`config.mk`:
```
export PLATFORM = asap7
export DESIGN_NAME = memory_access_cycle
export DESIGN_NICKNAME = d
export VERILOG_FILES = /design/src/rtl/risc_pkg.sv /design/src/rtl/dmem_handshake.sv /design/src/rtl/memory_access_cycle.sv
export SDC_FILE = /design/constraint.sdc
export NUM_CORES = 1
export LEC_CHECK = 0
export ABC_AREA = 1
export BUFFER_PORTS_ARGS = -buffer_cell BUFx2_ASAP7_75t_R
export CAP_MARGIN = 25
export CORE_UTILIZATION = 50
export CORNER = WC
export CTS_CLUSTER_DIAMETER = 20
export DETAILED_ROUTE_END_ITERATION = 16
export GPL_TIMING_DRIVEN = 0
export PLACE_DENSITY = 0.95
export SLEW_MARGIN = 20
export SYNTH_ARGS = -nofsm -noshare
export SYNTH_HDL_FRONTEND = slang
export SYNTH_SLANG_ARGS = --single-unit
```
`constraint.sdc`:
```
# times in ps, capacitances in fF
create_clock -name clk -period 990 [get_ports clk]
set_input_delay 148.5 -clock clk [delete_from_list [all_inputs] [get_ports clk]]
set_output_delay 148.5 -clock clk [all_outputs]
set_load 0.5 [all_outputs]
```
`src/rtl/risc_pkg.sv`:
```
// Shared SimpleRISC definitions used by the memory-access stage.
//   NOP_INSN    : instruction word used for pipeline bubbles and reset
//   MEM_TIMEOUT : BUSY cycles allowed before a data-memory access is aborted
//   OP_*        : 5-bit opcodes (instruction bits [31:27])
//   mem_state_t : state of the data-memory handshake FSM
package risc_pkg;

  localparam logic [31:0] NOP_INSN    = 32'h6800_0000;
  localparam int          MEM_TIMEOUT = 64;

  localparam logic [4:0] OP_LD  = 5'b01110;
  localparam logic [4:0] OP_ST  = 5'b01111;
  localparam logic [4:0] OP_NOP = 5'b01101;

  typedef enum logic [1:0] {
    IDLE = 2'd0,
    BUSY = 2'd1,
    DONE = 2'd2
  } mem_state_t;

endpackage

```
`src/rtl/dmem_handshake.sv`:
```
// Data-memory handshake for the M stage.
// Handshake: dmem_req is a registered request held high for every BUSY
// cycle; the memory completes it by raising dmem_ready in one of those
// cycles (dmem_rdata valid in the same cycle). dmem_ready is ignored
// whenever dmem_req is low. dmem_we, dmem_addr and dmem_wdata qualify the
// request and stay stable while it is outstanding because E-M is frozen.
// Ports:
//   clk, rst            : clock, synchronous active-high reset
//   is_ld, is_st        : memory-op controls from E-M
//   addr, wdata         : address and store data from E-M
//   dmem_*              : data-memory request/response
//   mem_stall           : freeze upstream while an op is pending
//   mem_error           : sticky timeout flag (cleared only by rst)
//   ld_data_q           : last captured load data (0 after a timeout)
//   mem_state           : FSM state, exposed for debug
module dmem_handshake
  import risc_pkg::*;
#(
  parameter int TIMEOUT = MEM_TIMEOUT
) (
  input  logic        clk,
  input  logic        rst,
  input  logic        is_ld,
  input  logic        is_st,
  input  logic [31:0] addr,
  input  logic [31:0] wdata,
  input  logic [31:0] dmem_rdata,
  input  logic        dmem_ready,
  output logic        dmem_req,
  output logic        dmem_we,
  output logic [31:0] dmem_addr,
  output logic [31:0] dmem_wdata,
  output logic        mem_stall,
  output logic        mem_error,
  output logic [31:0] ld_data_q,
  output mem_state_t  mem_state
);

  localparam int CW = (TIMEOUT > 2) ? $clog2(TIMEOUT) : 1;
  localparam logic [CW-1:0] CNT_LAST = CW'(TIMEOUT - 1);

  mem_state_t    state;
  logic [CW-1:0] cnt;
  logic          mem_op;

  assign mem_op     = is_ld | is_st;
  assign dmem_addr  = addr;
  assign dmem_wdata = wdata;
  assign mem_state  = state;

  // Stall is released in DONE so upstream advances on that edge and the
  // same op is never re-issued.
  assign mem_stall = ((state == IDLE) && mem_op) || (state == BUSY);

  always_ff @(posedge clk) begin
    if (rst) begin
      state     <= IDLE;
      dmem_req  <= 1'b0;
      dmem_we   <= 1'b0;
      mem_error <= 1'b0;
      ld_data_q <= '0;
      cnt       <= '0;
    end else begin
      case (state)
        IDLE: begin
          if (mem_op) begin
            state    <= BUSY;
            dmem_req <= 1'b1;
            // ld+st together is treated as a load
            dmem_we  <= is_st & ~is_ld;
            cnt      <= '0;
          end
        end
        BUSY: begin
          cnt <= cnt + 1'b1;
          if (dmem_ready) begin
            // Response data is captured for any completed op.
            ld_data_q <= dmem_rdata;
            dmem_req  <= 1'b0;
            dmem_we   <= 1'b0;
            state     <= DONE;
          end else if (cnt == CNT_LAST) begin
            mem_error <= 1'b1;
            ld_data_q <= '0;
            dmem_req  <= 1'b0;
            dmem_we   <= 1'b0;
            state     <= DONE;
          end
        end
        DONE: begin
          state <= IDLE;
        end
        default: begin
          state    <= IDLE;
          dmem_req <= 1'b0;
          dmem_we  <= 1'b0;
        end
      endcase
    end
  end

endmodule

```
`src/rtl/memory_access_cycle.sv`:
```
// Memory-access (M) stage of the SimpleRISC pipeline.
// Issues loads/stores through dmem_handshake, stalls upstream while an op is
// outstanding, provides forwarding values and registers the M-W buffer.
// Ports:
//   clk, rst                      : clock, synchronous active-high reset
//   *_M                           : E-M buffer contents and controls
//   dmem_*                        : data-memory request/response
//   mem_stall, mem_error          : hazard-unit stall, sticky timeout flag
//   data_M_out, memory_data_out   : forwarding values to execute
//   *_W                           : M-W buffer
//   mem_state                     : handshake FSM state, exposed for debug
module memory_access_cycle
  import risc_pkg::*;
(
  input  logic        clk,
  input  logic        rst,
  input  logic [31:0] pc_M,
  input  logic [31:0] alu_result_M,
  input  logic [31:0] rd2_M,
  input  logic [31:0] instruction_M,
  input  logic        isLd_M,
  input  logic        isSt_M,
  input  logic        isWb_M,
  input  logic        isCall_M,
  input  logic [3:0]  RD_M,
  input  logic [3:0]  ra_M,
  output logic        dmem_req,
  output logic        dmem_we,
  output logic [31:0] dmem_addr,
  output logic [31:0] dmem_wdata,
  input  logic [31:0] dmem_rdata,
  input  logic        dmem_ready,
  output logic        mem_stall,
  output logic        mem_error,
  output logic [31:0] data_M_out,
  output logic [31:0] memory_data_out,
  output logic [31:0] pc_W,
  output logic [31:0] alu_result_W,
  output logic [31:0] ld_result_W,
  output logic [31:0] instruction_W,
  output logic        isLd_W,
  output logic        isWb_W,
  output logic        isCall_W,
  output logic [3:0]  RD_W,
  output logic [3:0]  ra_W,
  output mem_state_t  mem_state
);

  logic [31:0] ld_data_q;

  dmem_handshake #(.TIMEOUT(MEM_TIMEOUT)) u_hs (
    .clk        (clk),
    .rst        (rst),
    .is_ld      (isLd_M),
    .is_st      (isSt_M),
    .addr       (alu_result_M),
    .wdata      (rd2_M),
    .dmem_rdata (dmem_rdata),
    .dmem_ready (dmem_ready),
    .dmem_req   (dmem_req),
    .dmem_we    (dmem_we),
    .dmem_addr  (dmem_addr),
    .dmem_wdata (dmem_wdata),
    .mem_stall  (mem_stall),
    .mem_error  (mem_error),
    .ld_data_q  (ld_data_q),
    .mem_state  (mem_state)
  );

  assign data_M_out      = alu_result_M;
  assign memory_data_out = ld_data_q;

  // M-W buffer: bubble while stalled, otherwise capture E-M. In DONE the
  // freshly captured load data is already in ld_data_q.
  always_ff @(posedge clk) begin
    if (rst || mem_stall) begin
      pc_W          <= '0;
      alu_result_W  <= '0;
      ld_result_W   <= '0;
      instruction_W <= NOP_INSN;
      isLd_W        <= 1'b0;
      isWb_W        <= 1'b0;
      isCall_W      <= 1'b0;
      RD_W          <= '0;
      ra_W          <= '0;
    end else begin
      pc_W          <= pc_M;
      alu_result_W  <= alu_result_M;
      ld_result_W   <= ld_data_q;
      instruction_W <= instruction_M;
      isLd_W        <= isLd_M;
      isWb_W        <= isWb_M;
      isCall_W      <= isCall_M;
      RD_W          <= RD_M;
      ra_W          <= ra_M;
    end
  end

endmodule
```
# After elaboration in Yosys (flattened, before gate mapping)
# Cells that the tools add are included.
# totals
regBits,182
latch_bits,0
ramBits,0
romBits,0
input_bits,175
out_inout_bits,273
word_cells,51
n_memories,0
# op_classes
addsub,1
mul,0
div_mod_pow,0
magnitude_cmp,0
eq_ne,5
shifts,0
mux,14
n_bitwise,5
n_reduce_logical,11
# ops
op,n
32-bit two-way mux,2
6-bit case mux with 2 select lines,1
"6-bit by 1-bit adder with 6-bit output, second input constant",1
"6-bit equality test, second input constant",1
2-bit two-way mux,3
6-bit two-way mux,1
1-bit case mux with 3 select lines,2
2-bit AND reduction,3
3-bit AND reduction,2
1-bit two-way mux,4
2-bit case mux with 2 select lines,1
2-bit nonzero test,2
"3-bit inequality test, second input constant",1
1-bit inverter,3
"2-bit by 1-bit equality test with 1-bit output, second input constant",1
"2-bit equality test, second input constant",1
2-bit logical NOT,1
1-bit logical OR,2
"2-bit by 1-bit inequality test with 1-bit output, second input constant",1
1-bit bitwise AND,1
1-bit logical AND,1
1-bit bitwise OR,1

# Longest topological paths before layout
# Gate-level depths: netlist of run 1.
# logic_depth
ltp_word,4
ltp_mapped,6
mapped_depth_nobuf,5

# Modules after synthesis
# A second synthesis of run 1 with hierarchy kept.
# hier_totals
cells_unflattened,937
area_unflattened_um2,118.404
# modules_own_cells
module,instances,cells_per_inst,area_each_um2,seq_area_each_um2
memory_access_cycle,1,619,81.561,40.532
dmem_handshake,1,318,36.844,12.539

# Worst setup path before layout of run 1
# OpenSTA, ideal clock, no wires.
# synth_timing
path_type,input -> output
from,input isLd_M
to,output mem_stall
arrival_ps,238.1
required_ps,841.5
setup_slack_ps,603.4
stages,3
path_buffers,0
path_cell_list,NOR2x1 AO21x2 INVx2
# synth_via
elab_chain_cells,3
# synth_lines
element,line,source
start: declaration,memory_access_cycle.sv:21,"input logic isLd_M,"
1-bit bitwise OR,dmem_handshake.sv:46,assign mem_op = is_ld | is_st;
1-bit logical AND,dmem_handshake.sv:53,assign mem_stall = ((state == IDLE) && mem_op) || (state == BUSY);
1-bit logical OR,dmem_handshake.sv:53,
end: declaration,memory_access_cycle.sv:33,"output logic mem_stall,"
# No other way between the ends.

# Worst setup path after layout of run 1
# layout_timing
from,"register u_hs.state[1], in the netlist u_hs.mem_state[1]"
to,output mem_stall
# layout_via
elab_chain_cells,3
word_cells_on_any_way,4
classes_between,eq/ne (1); reduce/logical (3)
# layout_lines
element,line,source
start: declaration,dmem_handshake.sv:42,mem_state_t state;
start signal: assignment,dmem_handshake.sv:57,state <= IDLE;
start signal: assignment,dmem_handshake.sv:67,state <= BUSY;
start signal: assignment,dmem_handshake.sv:81,state <= DONE;
2-bit logical NOT,dmem_handshake.sv:53,
1-bit logical AND,dmem_handshake.sv:53,
1-bit logical OR (*),dmem_handshake.sv:53,
# Mark *: on every way between the ends. The rest lies on a longest branch, timed or not.

==> impl_metrics.py, run 1 <==
metrics = {
    "route": {
        "route.m4.wl_um": 552,
        "detail_route.vias_per_cell": 6.142,
        "drt_pass1_iterations": 4,
        "drt-m2-wl_um": 889,
        "drt_wl_total_um": 2992,
        "drtIter0Drc": 119,
        "wl_per_cell_um": 2.181,
        "antenna_left": 0,
        "num_vias": 8427,
        "wl_m3_um": 1313,
        "post-route-drc-count": 0,
    },
    "pwr": {
        "combPwrFrac_pct": 13.8,
        "pwr-share-seq_pct": 45.8,
        "p_leak_nw": 1856,
        "p_int_uw": 301.0,
        "ir_drop_mv": 1.282,
        "p_clk_share_pct": 40.5,
        "power_density_nw_per_um2": 2821,
        "p_sw_share_pct": 23.97,
        "switchingPower_uw": 95.46,
    },
    "cts": {
        "holdBufCountCts": 0,
        "post-cts-setup-buffers": 0,
        "post_cts_resize_count": 0,
        "cts_root_buffer": "BUFx4",
        "clk_latency_ps": 124,
        "cts_made_buffers": 17,
        "clkTransAtPathRegs_ps": 27,
        "cts_max_level": 4,
        "numClockSinks": 182,
        "cts_tree": "built",
        "clockBufferDepth": 2,
    },
    "final_layout": {
        "antenna_cells": 0,
        "syn2layout_area_growth_pct": 39.43,
        "layout-drive-gt1-share_pct": 49.76,
        "fin_cells": 1372,
        "layout_common_cells": "551 x BUFx2, 184 x INVx1, 182 x DFFHQNx1",
        "final_nets": 1431,
        "mostFrequentLayoutCell": "BUFx2",
    },
    "synth": {
        "synth_nets": 998,
        "synth.area.top_cells": "DFFHQNx1 52%, AND3x1 12%, BUFx2 9.7%",
        "synth.top_cell.area_share_pct": 52.40,
        "yosysWarnings": 1,
        "synth_cell_types": 24,
        "synth.avg_cell_area_um2": 0.1231,
        "yosysSeqAreaShare_pct": 52.40,
        "yosys.area.top_type": "DFFHQNx1",
        "synth-seq-cells": 182,
        "synthCells": 823,
        "netlist_area_um2": 101.3,
    },
    "job": {
        "maxCapViolations": 0,
    },
    "global_routing": {
        "overflow": 0,
        "grt_pass1_vias": 8011,
        "gr-usage-all-layers_pct": 13.36,
        "grt_pass1_wl_um": 4318,
        "grt_max_degree": 17,
    },
    "die": {
        "dieArea_um2": 263.4,
        "rows": 52,
        "die_width_um": 16.23,
        "coreArea_um2": 199.4,
        "io_pins": 448,
        "dieHeight_um": 16.23,
        "initial_core_util_pct": 50.79,
    },
    "sta": {
        "max_freq_mhz": 1891,
        "final.setup.tns_ps": 0,
        "relSlewSlack_pct": 64.48,
        "skew_ps": 9.307,
        "min_period_over_period_pct": 53.43,
        "rsz0062_at_grt": "no",
        "setup_viol": 0,
        "drv_slew": 0,
        "finalCriticalPeriod_ps": 528.9,
        "worstMarginPinSlew_ps": 113.7,
        "holdWs_ps": 48.24,
        "hold_viol_final": 0,
    },
    "placement": {
        "dp_hpwl_um": 2564,
        "place_congestion": 0.6106,
        "portBuffers": 414,
        "dp_cells": 1341,
    },
    "worst_setup_path": {
        "worstPathArrival_ps": 380,
        "cp_max_fo": 6,
        "crit_path_start": "u_hs.mem_state[1]",
        "crit_path_end_kind": "primary output",
        "r2r_slack_ps": 605,
        "path_class": "reg -> out",
        "cp-start-kind": "register",
        "crit-reg2reg-launch": "u_hs.cnt[0]",
        "crit_required_ps": 842,
    },
    "min_path": {
        "hp-start": "instruction_M[18]",
        "hp-class": "in -> reg",
    },
    "outcome": {
        "status": "complete, no violations",
    },
}
==> metal layers <==
metal / vias to the layer above / part of all wire (%) / GRT usage (%)
M2: 4107 / 30 / 26.22
M7: - / 0.13 / 0.1949
M5: 2 / 7.7 / 6.066
M4: 262 / 18 / 8.068
M6: 2 / 0.10 / 0.1200
M1: 3247 / - / -
M3: 807 / 44 / 25.40
==> critical path, stage by stage, from the launching register on <==
cell and delay [ps]:
DFFHQNx1 113, INVx3 28, AO21x2 51, INVx2 28
BUFx2 35
==> Yosys cell counts <==
master    count
NOR2x1       10
NAND3x1       2
AND3x1      137
INVx3         1
BUFx4f        3
AO21x2        1
BUFx3         4
OA21x2        4
BUFx6f        3
NAND2x1       7
AND2x4        1
OAI21x1      36
OR3x1        36
OA211x2       1
AOI211x1      2
DFFHQNx1    182
NOR3x1        1
OR2x2         1
AOI21x1      39
NOR2x2        1
INVx2        31
INVx1       184
AO21x1        1
BUFx2       135
==> power by group through the flow <==
stage / logic (mW) / clock network [mW] / registers (mW)
after floorplan: 0.0298 / 0 / 0.188
after CTS: 0.0551 / 0.161 / 0.182
after global placement: 0.0539 / 0 / 0.188
after global routing: 0.0575 / 0.167 / 0.182
final: 0.0549 / 0.161 / 0.182
after detailed placement: 0.0549 / 0 / 0.188
==> registers in the layout (all words and copies together), names as in the netlist, 2 cells and up <==
name	count
instruction_W	32
u_hs.mem_state	2
u_hs.cnt	6
ld_result_W	32
alu_result_W	32
ra_W	4
u_hs.ld_data_q	32
pc_W	32
RD_W	4
==> logic make-up (layout without fill, tap and decap cells) <==
group	after synthesis	in the layout	synth area share (%)
and+or+nand+nor	196	196	17.26
DFF	182	182	52.40
AOI/OAI and AO/OA	84	84	9.689
buffers and inverters	361	806	20.64
==> final timing paths <==
path,cells after the start,end
worst max register to register,6,u_hs.ld_data_q[24]
worst min-delay path,2,instruction_W[18]
worst max-delay path,4,mem_stall
worst min register to register,2,ld_result_W[14]
==> cell type report <==
cell class,instances,area (um^2)
repair buffers,414,30.18
clock inverters,7,1.341
clock buffers,24,5.380
inverters,216,9.929
fillers,893,58.19
multi-input cells,280,27.29
well taps,104,3.033
plain buffers,145,10.98
flip-flops and latches,182,53.07
==> metrics by stage <==
step | cell area [um^2] | setup WS [ps] | utilization (%) | total power, mW
after floorplan | 101.3 | 603.4 | - | 0.2179
after global placement | 134.5 | 528.1 | 67.45 | 0.2421
after detailed placement | 134.5 | 523.5 | 67.45 | 0.2433
after CTS | 141.2 | 458.9 | 70.82 | 0.3986
after global routing | 141.2 | 445.6 | 70.82 | 0.4066
final | 141.2 | 461.1 | 70.82 | 0.3983
(Power assumes the default switching activity.)
==> inputs of run 2 (changes only) <==
--- a/config.mk
+++ b/config.mk
@@ -8,12 +8,12 @@
 export ABC_AREA = 1
 export BUFFER_PORTS_ARGS = -buffer_cell BUFx2_ASAP7_75t_R
 export CAP_MARGIN = 25
-export CORE_UTILIZATION = 50
+export CORE_UTILIZATION = 42
 export CORNER = WC
 export CTS_CLUSTER_DIAMETER = 20
 export DETAILED_ROUTE_END_ITERATION = 16
 export GPL_TIMING_DRIVEN = 0
-export PLACE_DENSITY = 0.95
+export PLACE_DENSITY = 0.87
 export SLEW_MARGIN = 20
 export SYNTH_ARGS = -nofsm -noshare
 export SYNTH_HDL_FRONTEND = slang
==> constraint.sdc (replaced) <==
# times in ps, capacitances in fF
create_clock -name clk -period 430 [get_ports clk]
set_input_delay 64.5 -clock clk [delete_from_list [all_inputs] [get_ports clk]]
set_output_delay 64.5 -clock clk [all_outputs]
set_load 0.5 [all_outputs]
==> run 2 against run 1 <==
Cell area grew 14%. First-iteration DRC count is 27% higher. Combinational power grew to 2.9 times the previous value. Final cell count rose by 19%. Core utilization fell by 3.4 points. Register-to-register slack worse by 580 ps. Critical endpoint is now u_hs.ld_data_q[24]. Die area up 17%. Largest power group unchanged. Routed wire length increased by 18%. Flip-flop and latch count unchanged. Clock power up 130%. Critical path depth is 3 higher. Non-clock buffer count increased by 252.
==> impl_metrics.py, run 2 (synthesized netlist as in run 1, its figures left out) <==
metrics = {
    "outcome": {
        "status": "complete, no violations",
    },
    "worst_setup_path": {
        "crit-reg2reg-launch": "u_hs.mem_state[1]",
        "path_class": "reg -> reg",
        "cp-start-kind": "register",
        "crit_path_start": "u_hs.mem_state[1]",
        "worstPathArrival_ps": 511,
        "crit_required_ps": 533,
        "crit_path_end_kind": "register",
        "cp_max_fo": 10,
    },
    "die": {
        "dieArea_um2": 307.2,
        "coreArea_um2": 238.5,
        "dieHeight_um": 17.53,
        "rows": 57,
        "die_width_um": 17.53,
        "io_pins": 448,
        "initial_core_util_pct": 42.46,
    },
    "job": {
        "maxCapViolations": 0,
    },
    "final_layout": {
        "mostFrequentLayoutCell": "BUFx2",
        "syn2layout_area_growth_pct": 58.90,
        "final_nets": 1683,
        "layout-drive-gt1-share_pct": 58.12,
        "fin_cells": 1635,
        "antenna_cells": 0,
        "layout_common_cells": "801 x BUFx2, 184 x INVx1, 182 x DFFHQNx1",
    },
    "sta": {
        "worstMarginPinSlew_ps": 117.1,
        "relSlewSlack_pct": 63.41,
        "final.setup.tns_ps": 0,
        "rsz0062_at_grt": "no",
        "drv_slew": 0,
        "max_freq_mhz": 2450,
        "hold_viol_final": 0,
        "skew_ps": 14.80,
        "finalCriticalPeriod_ps": 408.1,
        "min_period_over_period_pct": 94.91,
        "setup_viol": 0,
    },
    "cts": {
        "cts_root_buffer": "BUFx4",
        "cts_made_buffers": 17,
        "clk_latency_ps": 133,
        "clockBufferDepth": 2,
        "clkTransAtPathRegs_ps": 30,
        "cts_tree": "built",
        "numClockSinks": 182,
        "cts_max_level": 4,
    },
    "placement": {
        "dp_cells": 1351,
        "place_congestion": 0.5856,
        "portBuffers": 414,
        "dp_hpwl_um": 2360,
    },
    "global_routing": {
        "grt_max_degree": 20,
        "grt_pass1_wl_um": 5129,
        "grt_pass1_vias": 9765,
        "gr-usage-all-layers_pct": 13.39,
        "overflow": 0,
    },
    "route": {
        "wl_m3_um": 1690,
        "post-route-drc-count": 0,
        "route.m4.wl_um": 541,
        "detail_route.vias_per_cell": 5.994,
        "antenna_left": 0,
        "num_vias": 9800,
        "drt-m2-wl_um": 1079,
        "drt_pass1_iterations": 4,
        "drtIter0Drc": 151,
        "drt_wl_total_um": 3527,
        "wl_per_cell_um": 2.157,
    },
    "pwr": {
        "fin_total_pwr_uw": 950.2,
        "ir_drop_mv": 2.937,
        "p_leak_nw": 2092,
        "power_density_nw_per_um2": 5905,
    },
    "min_path": {
        "hp-class": "in -> reg",
        "hp-start": "dmem_rdata[9]",
    },
}
-- run 2: cell count changes in the layout (fill, tap and decap cells not counted), sizes merged --
cell | previous run | this run
BUF | 583 | 831
CKINVDC | 3 | 9
INV | 220 | 219
-- run 2: layout make-up --
class                   count  area (um^2)
clock inverters            12        3.310
flip-flops and latches    182        53.07
repair buffers            666        48.55
clock buffers              20        4.447
plain buffers             145        10.98
well taps                 114        3.324
multi-input cells         280        27.29
inverters                 216        9.944
fillers                   979        77.59
-- run 2: critical path, stage by stage (launching register included) --
cell,delay (ps)
DFFHQNx1,99
BUFx2,42
BUFx2,36
NAND2x1,49
BUFx3,62
BUFx4f,54
OAI21x1,21
AOI21x1,18
-- run 2: path summary, 6_finish.rpt --
check / to / slack, ps / depth (start not counted)
max: u_hs.ld_data_q[24] / 22 / 7
min: u_hs.ld_data_q[9] / 5 / 5
max reg2reg: u_hs.ld_data_q[24] / 22 / 7
min reg2reg: ld_result_W[27] / 81 / 2
-- run 2: repair_timing --
action / in CTS / in global routing
setup buffers: 1 / 5
setup endpoints to repair: 1 / 1
hold endpoints to repair: 140 / 2
resized for setup: 0 / 1
hold buffers: 244 / 2
-- run 2: routing by layer --
metal	global-route usage [%]	vias to the layer above	part of all wire [%]
M1	-	3752	-
M2	25.94	4840	31
M4	6.556	277	15
M6	0	0	0
M7	0	-	0
M5	4.780	0	6.1
M3	28.13	931	48
-- run 2: report_power, final --
group          switching [mW]  internal, mW
clock                   0.179         0.193
sequential            0.00533         0.413
combinational          0.0727        0.0856
total                   0.257         0.692
-- run 2: through the flow --
step	instance area [um^2]	hold WS, ps	utilization, %	setup WS [ps]
CTS	160.4	0.7439	67.25	0.1431
global placement	134.8	92.55	56.51	53.37
global route	160.9	0.5933	67.47	12.34
detailed placement	134.8	93.73	56.51	46.47
finish	160.9	4.700	67.47	21.87
floorplan	101.3	68.41	-	79.24
==> inputs of run 3 (changes only) <==
--- a/config.mk
+++ b/config.mk
@@ -6,14 +6,14 @@
 export NUM_CORES = 1
 export LEC_CHECK = 0
 export ABC_AREA = 1
-export BUFFER_PORTS_ARGS = -buffer_cell BUFx2_ASAP7_75t_R
 export CAP_MARGIN = 25
-export CORE_UTILIZATION = 42
+export CORE_UTILIZATION = 51
 export CORNER = WC
 export CTS_CLUSTER_DIAMETER = 20
 export DETAILED_ROUTE_END_ITERATION = 16
+export DONT_BUFFER_PORTS = 1
 export GPL_TIMING_DRIVEN = 0
-export PLACE_DENSITY = 0.87
+export PLACE_DENSITY = 0.79
 export SLEW_MARGIN = 20
 export SYNTH_ARGS = -nofsm -noshare
 export SYNTH_HDL_FRONTEND = slang
==> run 3 against run 2 <==
Via count decreased by 8.7%. Clock-buffer cell count decreased by 1. Largest cell class is now flip-flops and latches. Setup slack improved by 7.1 ps. Critical endpoint is now mem_stall. Final cell count decreased by 17%. Clock skew decreased by 5.5 ps. Critical path type is now reg -> out. Die area decreased by 16%. Flip-flop and latch count unchanged. Hold slack got worse by 0.11 ps.
==> impl_metrics.py, run 3 (synthesized netlist as in run 1, its figures left out) <==
metrics = {
    "outcome": {
        "status": "complete, no violations",
    },
    "worst_setup_path": {
        "crit_required_ps": 366,
        "path_class": "reg -> out",
        "r2r_slack_ps": 41,
        "worst_r2r_path_depth": 6,
        "rr_endpoint": "alu_result_W[1]",
        "cp-start-kind": "register",
        "cp_max_fo": 6,
        "crit_path_end_kind": "primary output",
        "worstPathArrival_ps": 337,
        "crit-reg2reg-launch": "u_hs.mem_state[1]",
    },
    "sta": {
        "relSlewSlack_pct": 64.96,
        "rsz0062_at_grt": "no",
        "worstMarginPinSlew_ps": 112.1,
        "final.setup.tns_ps": 0,
        "holdWs_ps": 4.588,
        "min_period_over_period_pct": 93.27,
        "hold_viol_final": 0,
        "finalCriticalPeriod_ps": 401.0,
        "drv_slew": 0,
        "max_freq_mhz": 2494,
        "skew_ps": 9.328,
        "setup_viol": 0,
    },
    "final_layout": {
        "layout_common_cells": "531 x BUFx2, 184 x INVx1, 182 x DFFHQNx1",
        "final_area_um2": 140.2,
        "layout-drive-gt1-share_pct": 49.04,
        "syn2layout_area_growth_pct": 38.40,
        "register_area_um2": 53.07,
        "multi_input_area_um2": 27.29,
        "fin_cells": 1352,
        "fillers": 748,
        "antenna_cells": 0,
        "mostFrequentLayoutCell": "BUFx2",
        "final_nets": 1412,
    },
    "die": {
        "initial_core_util_pct": 52.38,
        "dieArea_um2": 258.9,
        "dieHeight_um": 16.09,
        "die_width_um": 16.09,
        "rows": 51,
        "coreArea_um2": 193.3,
        "io_pins": 448,
    },
    "pwr": {
        "power_density_nw_per_um2": 6383,
        "p_leak_nw": 1754,
        "ir_drop_mv": 2.755,
    },
    "route": {
        "drt_wl_total_um": 3567,
        "num_vias": 8950,
        "detail_route.vias_per_cell": 6.620,
        "wl_per_cell_um": 2.638,
        "post-route-drc-count": 0,
        "antenna_left": 0,
        "drtIter0Drc": 227,
        "drt_pass1_iterations": 4,
    },
    "min_path": {
        "hp-start": "instruction_M[30]",
        "hold_path_end": "instruction_W[30]",
        "holdPathStages": 3,
        "hp-class": "in -> reg",
    },
    "cts": {
        "cts_made_buffers": 17,
        "numClockSinks": 182,
        "clockBufferDepth": 2,
        "clk_latency_ps": 126,
        "cts_max_level": 4,
        "clkTransAtPathRegs_ps": 29,
        "cts_root_buffer": "BUFx4",
        "post_cts_resize_count": 0,
        "cts_tree": "built",
    },
    "placement": {
        "placed_cell_area_um2": 104.2,
        "portBuffers": 0,
        "dp_hpwl_um": 2191,
        "place_congestion": 0.6061,
        "dp_cells": 925,
    },
    "global_routing": {
        "gr-usage-all-layers_pct": 13.75,
        "overflow": 0,
        "grt_max_degree": 20,
        "grt_pass1_vias": 7323,
        "grt_pass1_wl_um": 4339,
    },
    "job": {
        "maxCapViolations": 0,
    },
}
-- run 3: what timing repair did --
action / in CTS / in global routing
hold endpoints to repair: 144 / 144
setup buffers: 0 / 3
endpoints found under the setup margin: 0 / 1
hold buffers: 192 / 200
-- run 3: where the power goes --
group	total (mW)	internal, mW	switching (mW)
Combinational	0.129	0.0639	0.0642
Clock	0.346	0.170	0.176
Sequential	0.419	0.413	0.00591
-- run 3: cell type report --
type / instances / share of cell area [%]
Timing Repair Buffer: 395 / 20.55
Tap cell: 102 / 2.122
Clock buffer: 19 / 2.767
Inverter: 216 / 7.084
Multi-Input combinational cell: 280 / 19.47
Buffer: 145 / 7.833
Sequential cell: 182 / 37.87
Clock inverter: 13 / 2.309
-- run 3: worst max-delay path by stage --
stage                                 start                  to  slack, ps  depth (start not counted)
after floorplan                 u_hs.cnt[0]  u_hs.ld_data_q[22]         79                          6
after global placement          u_hs.cnt[0]  u_hs.ld_data_q[25]         51                          6
after detailed placement        u_hs.cnt[0]  u_hs.ld_data_q[27]         50                          6
after CTS                 u_hs.mem_state[1]           mem_stall         11                          3
after global routing      u_hs.mem_state[1]           mem_stall         13                          3
final                     u_hs.mem_state[1]           mem_stall         29                          3
-- run 3: critical path, cell delays in order, from the launching register on --
cell and delay (ps):
DFFHQNx1 104, INVx3 26, AO21x2 51, INVx2 30
-- run 3: per-stage QoR --
stage | worst slack [ps] | power (mW) | util, %
floorplan | 79.24 | 0.5001 | -
global placement | 51.14 | 0.5129 | 53.92
detailed placement | 50.19 | 0.5135 | 53.92
CTS | 11.08 | 0.8634 | 64.84
global route | 13.12 | 0.9130 | 72.50
finish | 28.96 | 0.8946 | 72.50
-- run 3: per-layer routing --
layer / global-route usage [%] / vias to the layer above / wire length (um)
M7: 0.5260 / - / 0
M6: 0.07294 / 0 / 1
M5: 7.346 / 2 / 325
M4: 9.066 / 311 / 590
M3: 25.89 / 1071 / 1673
M2: 25.40 / 4356 / 975
M1: - / 3210 / -
